===== src/rtl/autoconfig_zii_pkg.sv =====
// rtl/autoconfig_zii_pkg.sv - shared constants and types for the multi-board Zorro II AutoConfig engine
package autoconfig_zii_pkg;

    localparam logic [7:0] E8_REGION       = 8'hE8;

    localparam logic [5:0] ER_TYPE_HI      = 6'h00;
    localparam logic [5:0] ER_TYPE_LO      = 6'h01;
    localparam logic [5:0] ER_PROD_HI      = 6'h02;
    localparam logic [5:0] ER_PROD_LO      = 6'h03;
    localparam logic [5:0] ER_FLAGS_HI     = 6'h04;
    localparam logic [5:0] ER_FLAGS_LO     = 6'h05;
    localparam logic [5:0] ER_MFG_FIRST    = 6'h08;
    localparam logic [5:0] ER_MFG_LAST     = 6'h0B;
    localparam logic [5:0] ER_SERIAL_FIRST = 6'h0C;
    localparam logic [5:0] ER_SERIAL_LAST  = 6'h13;
    localparam logic [5:0] ER_ROMV_FIRST   = 6'h14;
    localparam logic [5:0] ER_ROMV_LAST    = 6'h17;
    localparam logic [5:0] ER_ZERO_HI      = 6'h20;
    localparam logic [5:0] ER_ZERO_LO      = 6'h21;
    localparam logic [5:0] ER_BASE_HI      = 6'h24;
    localparam logic [5:0] ER_BASE_LO      = 6'h25;
    localparam logic [5:0] ER_SHUTUP       = 6'h26;

    typedef enum logic [1:0] {
        UNCFG      = 2'd0,
        CONFIGURED = 2'd1,
        SHUTUP     = 2'd2
    } board_state_e;

endpackage


===== src/rtl/autoconfig_zii_rom.sv =====
// rtl/autoconfig_zii_rom.sv - combinational AutoConfig nibble lookup for the selected board
module autoconfig_zii_rom
    import autoconfig_zii_pkg::*;
#(
    parameter logic [15:0] MFG_ID = 16'h144A,
    parameter logic [31:0] SERIAL = 32'd0
) (
    input  logic [7:0]  prod_id,
    input  logic [7:0]  er_type,
    input  logic [7:0]  er_type_alt,
    input  logic [7:0]  er_flags,
    input  logic [15:0] rom_vector,
    input  logic        size_sel,
    input  logic [5:0]  a_low,
    output logic [3:0]  nibble
);

    logic [7:0] type_byte;
    logic [2:0] ser_off;

    always_comb begin
        type_byte = size_sel ? er_type_alt : er_type;
        // serial starts at 0x0C, so bias the low bits to get a 0..7 nibble offset
        ser_off   = a_low[2:0] + 3'd4;
        nibble    = 4'hF;
        if (a_low == ER_TYPE_HI) begin
            nibble = type_byte[7:4];
        end else if (a_low == ER_TYPE_LO) begin
            nibble = type_byte[3:0];
        end else if (a_low == ER_PROD_HI) begin
            nibble = ~prod_id[7:4];
        end else if (a_low == ER_PROD_LO) begin
            nibble = ~prod_id[3:0];
        end else if (a_low == ER_FLAGS_HI) begin
            nibble = ~er_flags[7:4];
        end else if (a_low == ER_FLAGS_LO) begin
            nibble = ~er_flags[3:0];
        end else if (a_low >= ER_MFG_FIRST && a_low <= ER_MFG_LAST) begin
            nibble = ~MFG_ID[{~a_low[1:0], 2'b00} +: 4];
        end else if (a_low >= ER_SERIAL_FIRST && a_low <= ER_SERIAL_LAST) begin
            nibble = ~SERIAL[{~ser_off, 2'b00} +: 4];
        end else if (a_low >= ER_ROMV_FIRST && a_low <= ER_ROMV_LAST) begin
            nibble = type_byte[4] ? ~rom_vector[{~a_low[1:0], 2'b00} +: 4] : 4'hF;
        end else if (a_low == ER_ZERO_HI || a_low == ER_ZERO_LO) begin
            nibble = 4'h0;
        end
    end

endmodule


===== src/rtl/autoconfig_zii_multi.sv =====
// rtl/autoconfig_zii_multi.sv - Zorro II AutoConfig engine presenting NUM_BOARDS boards in sequence
module autoconfig_zii_multi
    import autoconfig_zii_pkg::*;
#(
    parameter int                       NUM_BOARDS  = 2,
    parameter logic [15:0]              MFG_ID      = 16'h144A,
    parameter logic [31:0]              SERIAL      = 32'd0,
    parameter logic [8*NUM_BOARDS-1:0]  PROD_IDS    = {8'd11, 8'd10},
    parameter logic [8*NUM_BOARDS-1:0]  ER_TYPE     = {8'hD1, 8'hE7},
    parameter logic [8*NUM_BOARDS-1:0]  ER_TYPE_ALT = {8'hD1, 8'hE0},
    parameter logic [8*NUM_BOARDS-1:0]  ER_FLAGS    = {8'hC0, 8'hC0},
    parameter logic [16*NUM_BOARDS-1:0] ROM_VECTORS = {16'h0001, 16'h0000}
) (
    input  logic                      C7M,
    input  logic                      RESET,
    input  logic                      CFGIN_n,
    input  logic                      AS_CPU_n,
    input  logic                      DS_n,
    input  logic                      RW_n,
    input  logic [7:0]                A_HIGH,
    input  logic [5:0]                A_LOW,
    input  logic [3:0]                D_IN,
    input  logic [NUM_BOARDS-1:0]     SIZE_SEL,
    output logic [3:0]                DATA_OUT,
    output logic                      DATA_OE,
    output logic [8*NUM_BOARDS-1:0]   BASE,
    output logic [NUM_BOARDS-1:0]     CONFIGURED_n,
    output logic                      CFGOUT_n,
    output logic [1:0]                CUR_BOARD
);

    localparam logic [1:0] LAST_BOARD = 2'(NUM_BOARDS - 1);

    logic [3:0]              data_out_d, data_out_q;
    logic [8*NUM_BOARDS-1:0] base_d, base_q;
    logic [NUM_BOARDS-1:0]   cfg_n_d, cfg_n_q;
    logic                    cfgout_n_d, cfgout_n_q;
    logic [1:0]              cur_d, cur_q;
    logic [3:0]              stage_d, stage_q;
    logic                    done_cycle_d, done_cycle_q;
    logic                    advance_pend_d, advance_pend_q;
    board_state_e            state_d [NUM_BOARDS];
    board_state_e            state_q [NUM_BOARDS];

    logic        acc, rd_en, wr_en, cur_uncfg;
    logic [7:0]  sel_prod, sel_type, sel_type_alt, sel_flags;
    logic [15:0] sel_romv;
    logic        sel_size;
    logic [3:0]  rom_nibble;

    always_comb begin
        sel_prod     = '0;
        sel_type     = '0;
        sel_type_alt = '0;
        sel_flags    = '0;
        sel_romv     = '0;
        sel_size     = 1'b0;
        cur_uncfg    = 1'b0;
        for (int i = 0; i < NUM_BOARDS; i++) begin
            if (cur_q == 2'(i)) begin
                sel_prod     = PROD_IDS[8*i +: 8];
                sel_type     = ER_TYPE[8*i +: 8];
                sel_type_alt = ER_TYPE_ALT[8*i +: 8];
                sel_flags    = ER_FLAGS[8*i +: 8];
                sel_romv     = ROM_VECTORS[16*i +: 16];
                sel_size     = SIZE_SEL[i];
                cur_uncfg    = (state_q[i] == UNCFG);
            end
        end
    end

    autoconfig_zii_rom #(
        .MFG_ID (MFG_ID),
        .SERIAL (SERIAL)
    ) u_rom (
        .prod_id     (sel_prod),
        .er_type     (sel_type),
        .er_type_alt (sel_type_alt),
        .er_flags    (sel_flags),
        .rom_vector  (sel_romv),
        .size_sel    (sel_size),
        .a_low       (A_LOW),
        .nibble      (rom_nibble)
    );

    always_comb begin
        acc   = !CFGIN_n && cfgout_n_q && (A_HIGH == E8_REGION) && !AS_CPU_n && !DS_n;
        rd_en = acc && RW_n;
        wr_en = acc && !RW_n && !done_cycle_q;

        data_out_d     = data_out_q;
        base_d         = base_q;
        cfg_n_d        = cfg_n_q;
        cfgout_n_d     = cfgout_n_q;
        cur_d          = cur_q;
        stage_d        = stage_q;
        done_cycle_d   = done_cycle_q;
        advance_pend_d = advance_pend_q;
        state_d        = state_q;

        if (rd_en) begin
            data_out_d = rom_nibble;
        end

        // the board switch waits for the bus cycle to end so the committing cycle sees a stable board
        if (AS_CPU_n) begin
            done_cycle_d = 1'b0;
            if (advance_pend_q) begin
                advance_pend_d = 1'b0;
                stage_d        = 4'h0;
                if (cur_q == LAST_BOARD) begin
                    cfgout_n_d = 1'b0;
                end else begin
                    cur_d = cur_q + 2'd1;
                end
            end
        end

        if (wr_en) begin
            done_cycle_d = 1'b1;
            case (A_LOW)
                ER_BASE_LO: stage_d = D_IN;
                ER_BASE_HI, ER_SHUTUP: begin
                    advance_pend_d = advance_pend_q || cur_uncfg;
                    for (int i = 0; i < NUM_BOARDS; i++) begin
                        if (cur_q == 2'(i) && state_q[i] == UNCFG) begin
                            if (A_LOW == ER_BASE_HI) begin
                                base_d[8*i +: 8] = {D_IN, stage_q};
                                cfg_n_d[i]       = 1'b0;
                                state_d[i]       = CONFIGURED;
                            end else begin
                                state_d[i] = SHUTUP;
                            end
                        end
                    end
                end
                default: ;
            endcase
        end
    end

    always_ff @(posedge C7M) begin
        if (RESET) begin
            data_out_q     <= 4'hF;
            base_q         <= '0;
            cfg_n_q        <= '1;
            cfgout_n_q     <= 1'b1;
            cur_q          <= 2'd0;
            stage_q        <= 4'h0;
            done_cycle_q   <= 1'b0;
            advance_pend_q <= 1'b0;
            for (int i = 0; i < NUM_BOARDS; i++) begin
                state_q[i] <= UNCFG;
            end
        end else begin
            data_out_q     <= data_out_d;
            base_q         <= base_d;
            cfg_n_q        <= cfg_n_d;
            cfgout_n_q     <= cfgout_n_d;
            cur_q          <= cur_d;
            stage_q        <= stage_d;
            done_cycle_q   <= done_cycle_d;
            advance_pend_q <= advance_pend_d;
            state_q        <= state_d;
        end
    end

    assign DATA_OUT     = data_out_q;
    assign DATA_OE      = rd_en;
    assign BASE         = base_q;
    assign CONFIGURED_n = cfg_n_q;
    assign CFGOUT_n     = cfgout_n_q;
    assign CUR_BOARD    = cur_q;

endmodule

===== config.mk =====
export PLATFORM = ihp-sg13g2
export DESIGN_NAME = autoconfig_zii_multi
export DESIGN_NICKNAME = d
export VERILOG_FILES = /design/src/rtl/autoconfig_zii_pkg.sv /design/src/rtl/autoconfig_zii_rom.sv /design/src/rtl/autoconfig_zii_multi.sv
export SDC_FILE = /design/constraint.sdc
export NUM_CORES = 1
export LEC_CHECK = 0
export BUFFER_PORTS_ARGS = -buffer_cell sg13g2_buf_4
export CORE_ASPECT_RATIO = 1.25
export CORE_MARGIN = 25
export CORE_UTILIZATION = 40
export DETAILED_ROUTE_END_ITERATION = 8
export PLACE_DENSITY = 0.72
export SLEW_MARGIN = 0
export SYNTH_ARGS = -nofsm -noshare
export SYNTH_HDL_FRONTEND = slang
export SYNTH_SLANG_ARGS = --single-unit

===== constraint.sdc =====
create_clock -name C7M -period 1.03 [get_ports C7M]
set_clock_uncertainty 0.05 [all_clocks]
set_input_delay 0.0515 -clock C7M [delete_from_list [all_inputs] [get_ports C7M]]
set_output_delay 0.0515 -clock C7M [all_outputs]
set_load 0.03 [all_outputs]

==> results of run 1 <==
## cell families after synthesis
| family | count (synthesis) |
|---|---|
| DFF | 35 |
| other | 1 |
| buffers and inverters | 20 |
| and+or+nand+nor | 96 |
| AOI/OAI and AO/OA | 33 |
| muxes | 18 |
## final timing paths
check                             endpoint       start  cells past startpoint
worst max-delay path               BASE[4]  state_q[2]                      6
worst min-delay path            state_q[2]       RESET                      3
worst max register to register     BASE[4]  state_q[2]                      6
worst min register to register  stage_q[1]  stage_q[1]                      2
## state kept, by name, indices dropped and copies added, names as in the netlist
signal and cells:
state_q 4, done_cycle_q 1, stage_q 4, BASE 16, CONFIGURED_n 2, advance_pend_q 1
DATA_OUT 4, CFGOUT_n 1, CUR_BOARD 2
## layer usage
layer	up-vias	track usage (%)	share of wire (%)
Metal3	25	7.60	40
Metal4	0	0.0449	1.3
Metal2	747	13.2	58
Metal5	-	0	0
Metal1	995	-	-
## final cells by class
type                    instances  area, um2
fillers                       454       3220
flip-flops and latches         35       1720
multi-input cells             147       1620
repair buffers                112       1330
tie cells                      35        254
clock buffers                  10        138
inverters                      11       61.7
clock inverters                 5       27.2
## through the flow
step           total power, mW  instance area [um2]  util, %  hold slack [ps]  std cells
2_1_floorplan             1.89                 3710        -              112        237
3_3_place_gp              1.98                 4750     56.7              166        326
3_5_place_dp              1.99                 4750     56.7              170        326
4_1_cts                   2.67                 5090     60.8             41.4        355
5_1_grt                   2.76                 5150     61.5             45.9        355
6_report                  2.66                 5150     61.5             57.4        355
## timing repair
| item | CTS | global route |
|---|---|---|
| setup buffers | 10 | 3 |
| pin swaps | 10 | 5 |
| gates resized for setup | 6 | 16 |
| setup endpoints to repair | 28 | 33 |
| hold buffers | 6 | 0 |
| hold endpoints to repair | 5 | 0 |
## synth_stat cells, drive strengths merged
library cell / count
nand2: 10
nand4: 3
o21ai: 10
buf: 9
nor2b: 19
nor2: 15
nor4: 6
mux2: 18
and4: 1
nand3: 7
inv: 11
nand3b: 2
a22oi: 2
and3: 1
tiehi: 1
nand2b: 12
dfrbpq: 35
nor3: 6
a221oi: 3
a21o: 2
a21oi: 16
and2: 2
or3: 1
or4: 2
or2: 9
## power by group through the flow
stage / clock network [mW] / logic, mW / registers (mW)
after CTS: 0.693 / 0.184 / 1.79
after global routing: 0.760 / 0.211 / 1.79
final: 0.671 / 0.190 / 1.80
after floorplan: 0 / 0.0779 / 1.82
after detailed placement: 0 / 0.169 / 1.82
after global placement: 0 / 0.167 / 1.82
## worst min-delay path, delay by kind of cell
kind | cells | cell delay (ps)
compound gates | 1 | 40
buf+inv | 2 | 200
==> flow_summary.yaml, run 1 <==
synth:
  ys_seq_elements: 35
  yosys.area.top_type: "dfrbpq_1"
  syn_area_um2: 3430
  synthCells: 203
  yosys.area_share.xor_xnor_pct: 0
  synth_comb_area_leader: "simple AND/OR/NAND/NOR gates"
  synthDominantCellAreaShare_pct: 50.0
  postSynthAreaPerCell_um2: 16.9
  synth.area.mux_share_pct: 9.52
  ys_seq_area_share_pct: 50.0
  synthDistinctLibCells: 29
  ys_warn_count: 1
  synth_compound_area_share_pct: 9.52
  synth-simple-area-share_pct: 26.4
  synth_area_leaders: "dfrbpq_1 50%, mux2_1 9.5%, nor2b_1 5.0%, a21oi_1 4.2%, nor2_1 3.2%"
die:
  die_h_um: 154
  start_util_pct: 40.9
  tap-cell-count: 0
  dieArea_um2: 20400
  die_w_um: 133
  core_area_um2: 8380
  num_io_pins: 52
  placementRows: 27
timing:
  worst_slew_pin_slew_ps: 158
  timing.final.crit_share_pct: 115
  period_needed_ps: 1190
  rsz0062_at_grt: "true"
  max_freq_mhz: 843
  finalSetupViolCount: 30
  finalSetupTns_ps: -3250
  hold_viol: 0
  slew_violations: 0
  slew_headroom_pct: 93.7
  layout_setup_ws_ps: -156
  drv_fanout: 0
detailed_routing:
  routed_wl_um: 7340
  dr_wl_metal4_um: 92
  viasPerCell: 4.98
  wl_per_cell_um: 20.7
  vias: 1767
  drtPass1Iterations: 4
  drc: 0
  antenna_left: 0
  drt_iter0_drc: 84
  wl_metal3_um: 2960
  wl_metal2_um: 4290
placed_design:
  portBuffers: 50
  dp_slack_ps: -161
  hpwlAfterDp_um: 5980
  place.gp.congestion: 0.529
clocking:
  cts_root_buf: "buf_4"
  ctsHtreeMaxLevel: 3
  clk_path_buf_depth: 2
  clock_latency_ps: 220
  clk_pin_slew_ps: 40
  clock_sinks: 35
  cts_buffers: 9
  cts_tree: "built"
layout:
  drive_gt1_share_pct: 25.9
  mostFrequentLayoutCell: "buf_4"
  diodes: 0
  synthToLayoutAreaGrowth_pct: 50.3
  nets: 377
  final_cell_mix: "61 x buf_4, 45 x buf_1, 35 x tiehi"
grt:
  grt_overflow: 0
  antenna_found_initial: 0
  grtUsageTotal_pct: 5.06
  grt_pass1_wl_um: 11500
  grt_pass1_vias: 1879
  grt_max_degree: 9
hold_path:
  hold_path.class: "in2reg"
pwr:
  switchingPower_uw: 417
  p_int_mw: 2.24
  p_leak_nw: 234
  swShare_pct: 15.7
  seqPwrFrac_pct: 67.6
  pwr-share-clk_pct: 25.3
  ir_worst_vdd_mv: 2.02
  pwr-share-comb_pct: 7.1
  p_per_area_nw_per_um2: 516
job:
  drv_cap: 0
setup_path:
  critPathKind: "reg2reg"
  cp_slowest_stage_delay_ps: 230
  reg2reg_slack_ps: -160
  slowest_stage: "or4_1"
  cp-start-kind: "flip-flop"
  critPathBufInv: 1
  crit_family: "simple AND/OR/NAND/NOR gates"
  arrival_ps: 1230
  crit_chain: "or4_1 -> nor2_2 -> nand4_1 -> buf_4 -> mux2_1 -> nor2b_1"
  crit_fanout: 8
  required_ps: 1080
  endpoint_kind: "flip-flop"
outcome:
  outcome: "finished, violations left"
  violations: "setup timing"
Power figures use the tool's default switching activity.
==> run 2, diff against run 1 <==
CORE_UTILIZATION = 48   (was 40)
PLACE_DENSITY = 0.83   (was 0.72)
==> run 2 against run 1 <==
Against the previous run: the flow still finishes with violations (setup timing); first-iteration DRC count up 13%; combinational power about the same; critical path depth unchanged; flip-flop and latch count unchanged; non-clock buffer count down 3; hold slack better by 51 ps; final cell count down 0.85%; wire length up 11%; register-to-register slack worse by 60 ps; global-route usage up 1.1 points; setup slack worse by 60 ps; critical path type unchanged; largest cell class unchanged.
==> flow_summary.yaml, run 2 (same netlist as run 1, synthesis figures left out) <==
pwr:
  swShare_pct: 16.1
  seqPwrFrac_pct: 67.4
  p_int_mw: 2.24
  pwr-share-comb_pct: 7.2
  p_per_area_nw_per_um2: 503
  ir_worst_vdd_mv: 5.40
  total_power_mw: 2.66
  pwr-share-clk_pct: 25.4
  switchingPower_uw: 429
  p_leak_nw: 138
grt:
  grtUsageTotal_pct: 6.21
  grt_pass1_vias: 1910
  grt_overflow: 0
  antenna_found_initial: 0
  grt_max_degree: 9
  grt_pass1_wl_um: 12500
clocking:
  cts_tree: "built"
  ctsHtreeMaxLevel: 3
  clock_sinks: 35
  cts_buffers: 9
  clk_pin_slew_ps: 40
  cts_root_buf: "buf_4"
  clock_latency_ps: 220
  clk_path_buf_depth: 2
timing:
  slew_headroom_pct: 90.9
  drv_fanout: 0
  worst_slew_pin_slew_ps: 228
  finalSetupTns_ps: -4530
  period_needed_ps: 1250
  finalSetupViolCount: 31
  slew_violations: 0
  rsz0062_at_grt: "true"
  max_freq_mhz: 802
  hold_viol: 0
  timing.final.crit_share_pct: 121
  layout_setup_ws_ps: -216
layout:
  fin_cells: 352
  largest_reg_flops: 16
  synthToLayoutAreaGrowth_pct: 54.4
  final_cell_mix: "62 x buf_4, 40 x buf_1, 35 x tiehi"
  drive_gt1_share_pct: 31.8
  nets: 374
  utilization_pct: 78.0
  mostFrequentLayoutCell: "buf_4"
  diodes: 0
die:
  die_w_um: 126
  die_h_um: 145
  dieArea_um2: 18100
  num_io_pins: 52
  start_util_pct: 50.5
  core_area_um2: 6790
  placementRows: 24
  tap-cell-count: 0
setup_path:
  rr_worst_depth: 6
  crit_chain: "or4_1 -> nor2_2 -> nand4_1 -> buf_4 -> mux2_1 -> nor2b_2"
  arrival_ps: 1290
  reg2reg_slack_ps: -220
  critPathKind: "reg2reg"
  cp-start-kind: "flip-flop"
  r2r_end: "BASE[5]"
  endpoint_kind: "flip-flop"
  required_ps: 1080
  startpoint: "CUR_BOARD[0]"
  critPathBufInv: 1
  cp_slowest_stage_delay_ps: 230
  endpoint: "BASE[5]"
  rr_startpoint: "CUR_BOARD[0]"
  crit_family: "simple AND/OR/NAND/NOR gates"
  cp.depth: 6
  slowest_stage: "or4_1"
  crit_fanout: 7
detailed_routing:
  drtPass1Iterations: 4
  drc: 0
  routed_wl_um: 8140
  vias: 1819
  viasPerCell: 5.17
  drt_iter0_drc: 95
  wl_per_cell_um: 23.1
  antenna_left: 0
outcome:
  outcome: "finished, violations left"
  violations: "setup timing"
job:
  drv_cap: 0
placed_design:
  portBuffers: 50
  place_inst: 322
  place.gp.congestion: 0.527
  hpwlAfterDp_um: 6230
hold_path:
  hold_path.class: "in2reg"
run 2: changes by cell type in the layout (fill, tap and decap cells not counted), sizes merged:
cell | before | now
dlygate4sd3 | 6 | 5
buf | 116 | 114
run 2: worst min path at each step:
| stage | startpoint | to | slack (ps) | depth (start not counted) |
|---|---|---|---|---|
| 2_1_floorplan | D_IN[0] | stage_q[0] | 110 | 2 |
| 3_3_place_gp | D_IN[0] | stage_q[0] | 190 | 3 |
| 3_5_place_dp | D_IN[1] | stage_q[1] | 190 | 3 |
| 4_1_cts | A_HIGH[6] | done_cycle_q | 90 | 5 |
| 5_1_grt | A_HIGH[6] | done_cycle_q | 100 | 5 |
| 6_report | A_HIGH[6] | done_cycle_q | 110 | 5 |
run 2: area by class of cell:
type / instances / area [um2]
flip-flops and latches: 35 / 1720
multi-input cells: 147 / 1700
fillers: 272 / 1500
repair buffers: 109 / 1390
tie cells: 35 / 254
clock buffers: 10 / 138
inverters: 11 / 65.3
clock inverters: 5 / 27.2
run 2: worst register-to-register path, delay by kind of cell, from the launching register on:
kind                   cells  stage delay, ps
and+or+nand+nor            4             580
muxes                      1             140
DFF                        1             190
buffers and inverters      1             160
run 2: through the flow:
stage               setup slack, ps  hold WS, ps  area [um2]
global route                   -283          104        5300
detailed placement             -198          193        4710
CTS                            -188         89.4        5140
floorplan                      -123          112        3710
finish                         -216          108        5300
global placement               -159          186        4710
run 2: per-layer routing:
metal	share of wire (%)	vias to the layer above	global-route usage (%)	routed length, um
Metal1	-	986	-	-
Metal4	3.1	0	0	249
Metal3	38	52	8.36	3060
Metal2	59	781	17.5	4830
Metal5	0	-	0	0
run 2: power groups by stage:
stage	Combinational, mW	Clock, mW	Sequential [mW]
2_1_floorplan	0.0779	0	1.82
3_3_place_gp	0.163	0	1.82
3_5_place_dp	0.166	0	1.82
4_1_cts	0.183	0.700	1.79
5_1_grt	0.212	0.765	1.79
6_report	0.192	0.677	1.80
run 2: timing repair:
action,in CTS,in global routing
hold buffers,5,0
endpoints found under the setup margin,31,32
resized for setup,26,20
setup buffers,6,6
cloned,0,0
hold endpoints to repair,9,0
pin swaps,15,9
==> run 3, diff against run 2 <==
ABC_AREA = 1   (was unset)
CORE_UTILIZATION = 49   (was 48)
==> run 3 against run 2 <==
Against the previous run: the run still ends with setup timing unresolved; utilization shrank 2.5 points; critical path type unchanged; global-route usage shrank 0.10 points; via count grew 15%; largest cell class is now multi-input gates.
==> flow_summary.yaml, run 3 <==
setup_path:
  endpoint_kind: "flip-flop"
  rr_worst_depth: 11
  crit_chain: "inv_2 -> nor2_2 -> nand2_1 -> nor2_1 -> nand4_1 -> buf_4 -> nor3_2 -> nand2_2 -> buf_8 -> nand2b_1 -> nor2b_2"
  reg2reg_slack_ps: -210
  startpoint: "CFGOUT_n"
  required_ps: 1080
  cp_slowest_stage_delay_ps: 190
  crit_fanout: 6
  r2r_end: "BASE[5]"
  rr_startpoint: "CFGOUT_n"
  arrival_ps: 1290
  critPathKind: "reg2reg"
  cp-start-kind: "flip-flop"
  slowest_stage: "dfrbpq_2"
timing:
  slew_headroom_pct: 89.9
  worst_slew_pin_slew_ps: 254
  rsz0062_at_grt: "true"
  max_freq_mhz: 808
  period_needed_ps: 1240
  timing.final.crit_share_pct: 120
  layout_setup_ws_ps: -207
  hold_viol: 0
  slew_violations: 0
  drv_fanout: 0
  finalSetupViolCount: 32
synth:
  ys_seq_elements: 35
  syn_area_um2: 3610
  ys_warn_count: 1
  synth_common_cells: "57 x nand2_1, 35 x dfrbpq_1, 30 x inv_1, 23 x nand3_1, 21 x nor2_1"
  synthCells: 260
  synth_area_leaders: "dfrbpq_1 47%, nand2_1 11%, nand3_1 5.8%, nor2b_2 5.6%, nand2b_1 4.8%"
  synthFlopType: "dfrbpq_1"
  synthDominantCellAreaShare_pct: 47.5
  yosys.area.top_type: "dfrbpq_1"
  ys_seq_area_share_pct: 47.5
  postSynthAreaPerCell_um2: 13.9
  synth.most_common_cell: "nand2_1"
  synthDistinctLibCells: 24
detailed_routing:
  drtPass1Iterations: 4
  wl_metal3_um: 3350
  dr_wl_metal4_um: 170
  drc: 0
  wl_per_cell_um: 19.5
  vias: 2084
  viasPerCell: 5.01
  dr.max_layer_used: "Metal4"
  antenna_left: 0
  drt_iter0_drc: 144
  routed_wl_um: 8100
  wl_metal2_um: 4580
grt:
  grt_overflow: 0
  grt_max_degree: 9
  antenna_found_initial: 0
  grt_pass1_vias: 2030
  grt_pass1_wl_um: 12600
  grtUsageTotal_pct: 6.11
pwr:
  pwr-share-clk_pct: 25.8
  ir_worst_vdd_mv: 4.51
  pwr-share-comb_pct: 6.7
  total_power_mw: 2.66
  switchingPower_uw: 428
  seqPwrFrac_pct: 67.5
  swShare_pct: 16.1
  p_per_area_nw_per_um2: 489
  p_int_mw: 2.23
  p_leak_nw: 145
die:
  die_h_um: 146
  start_util_pct: 50.1
  tap-cell-count: 0
  placementRows: 25
  core_area_um2: 7210
  dieArea_um2: 18500
  die_w_um: 127
  num_io_pins: 52
layout:
  largest_reg_flops: 16
  fin_cells: 416
  multi_input_area_um2: 1780
  final_cell_mix: "62 x buf_4, 51 x nand2_1, 44 x buf_1"
  drive_gt1_share_pct: 30.0
  mostFrequentLayoutCell: "buf_4"
  synthToLayoutAreaGrowth_pct: 50.7
  diodes: 0
  fill_cells: 364
  seqCellArea_um2: 1720
  nets: 437
clocking:
  cts_tree: "built"
  ctsHtreeMaxLevel: 3
  cts_buffers: 9
  clk_path_buf_depth: 2
  clk_pin_slew_ps: 40
  cts_root_buf: "buf_4"
  clock_sinks: 35
  clock_latency_ps: 220
placed_design:
  place.gp.congestion: 0.553
  place_inst: 391
  hpwlAfterDp_um: 6610
  portBuffers: 50
hold_path:
  whs_endpoint: "advance_pend_q"
  hold_path.class: "in2reg"
  worstHoldStart: "A_LOW[0]"
  hold_depth: 4
outcome:
  outcome: "finished, violations left"
  violations: "setup timing"
job:
  drv_cap: 0
run 3: cell types whose count changed after synthesis, moves of 11 or more:
| cell | delta |
|---|---|
| inv_1 | +20 |
| nor2b_2 | +16 |
| nor2b_1 | -11 |
| mux2_1 | -18 |
| nand3_1 | +16 |
| nand2_1 | +47 |
run 3: layer usage:
| layer | vias up | global-route usage, % |
|---|---|---|
| Metal2 | 917 | 16.2 |
| Metal5 | - | 0 |
| Metal3 | 31 | 9.01 |
| Metal1 | 1136 | - |
| Metal4 | 0 | 0 |
run 3: timing repair:
item                                    in CTS  in global routing
hold buffers                                 1                  0
endpoints found under the setup margin      32                 32
setup buffers                                5                  5
gates cloned                                 0                  0
pin swaps                                    5                  2
gates resized for setup                     17                 13
hold endpoints to repair                     3                  0
run 3: cell type report:
| class | count | share of cell area [%] |
|---|---|---|
| clock buffers | 11 | 2.67 |
| inverters | 32 | 3.50 |
| multi-input cells | 189 | 32.8 |
| flip-flops and latches | 35 | 31.6 |
| tie cells | 35 | 4.67 |
| clock inverters | 5 | 0.500 |
| repair buffers | 109 | 24.3 |
run 3: critical path: cells and delay by family, from the launching register on:
| family | cells | cell delay, ps |
|---|---|---|
| and+or+nand+nor | 8 | 620 |
| buffers and inverters | 3 | 250 |
| DFF | 1 | 190 |
run 3: logic make-up after synthesis:
group	after synthesis	synth area share [%]
other	1	0.201
DFF	35	47.5
AOI/OAI and AO/OA	20	5.17
buffers and inverters	35	5.63
and+or+nand+nor	169	41.5
run 3: how the worst max path moves through the flow:
stage,slack (ps),endpoint,depth (start not counted)
3_5_place_dp,-210,BASE[6],11
5_1_grt,-330,BASE[5],11
6_report,-210,BASE[5],11
4_1_cts,-200,BASE[6],12
2_1_floorplan,-300,BASE[0],9
3_3_place_gp,-160,BASE[3],11
run 3: through the flow:
step / hold WS (ps) / util [%] / setup TNS (ps) / area [um2] / worst slack, ps
after floorplan: 125 / - / -6380 / 3880 / -301
after global placement: 199 / 69.5 / -3150 / 5020 / -159
after detailed placement: 200 / 69.5 / -4110 / 5020 / -211
after CTS: 5.64 / 74.2 / -4020 / 5350 / -201
after global routing: 5.36 / 75.4 / -8220 / 5440 / -335
final: 12.9 / 75.4 / -4460 / 5440 / -207
run 3: power groups by stage:
| stage | sequential (mW) | combinational, mW | clock, mW |
|---|---|---|---|
| after global routing | 1.79 | 0.196 | 0.765 |
| after floorplan | 1.82 | 0.0745 | 0 |
| after detailed placement | 1.82 | 0.166 | 0 |
| after CTS | 1.79 | 0.171 | 0.695 |
| final | 1.80 | 0.178 | 0.687 |
| after global placement | 1.82 | 0.163 | 0 |
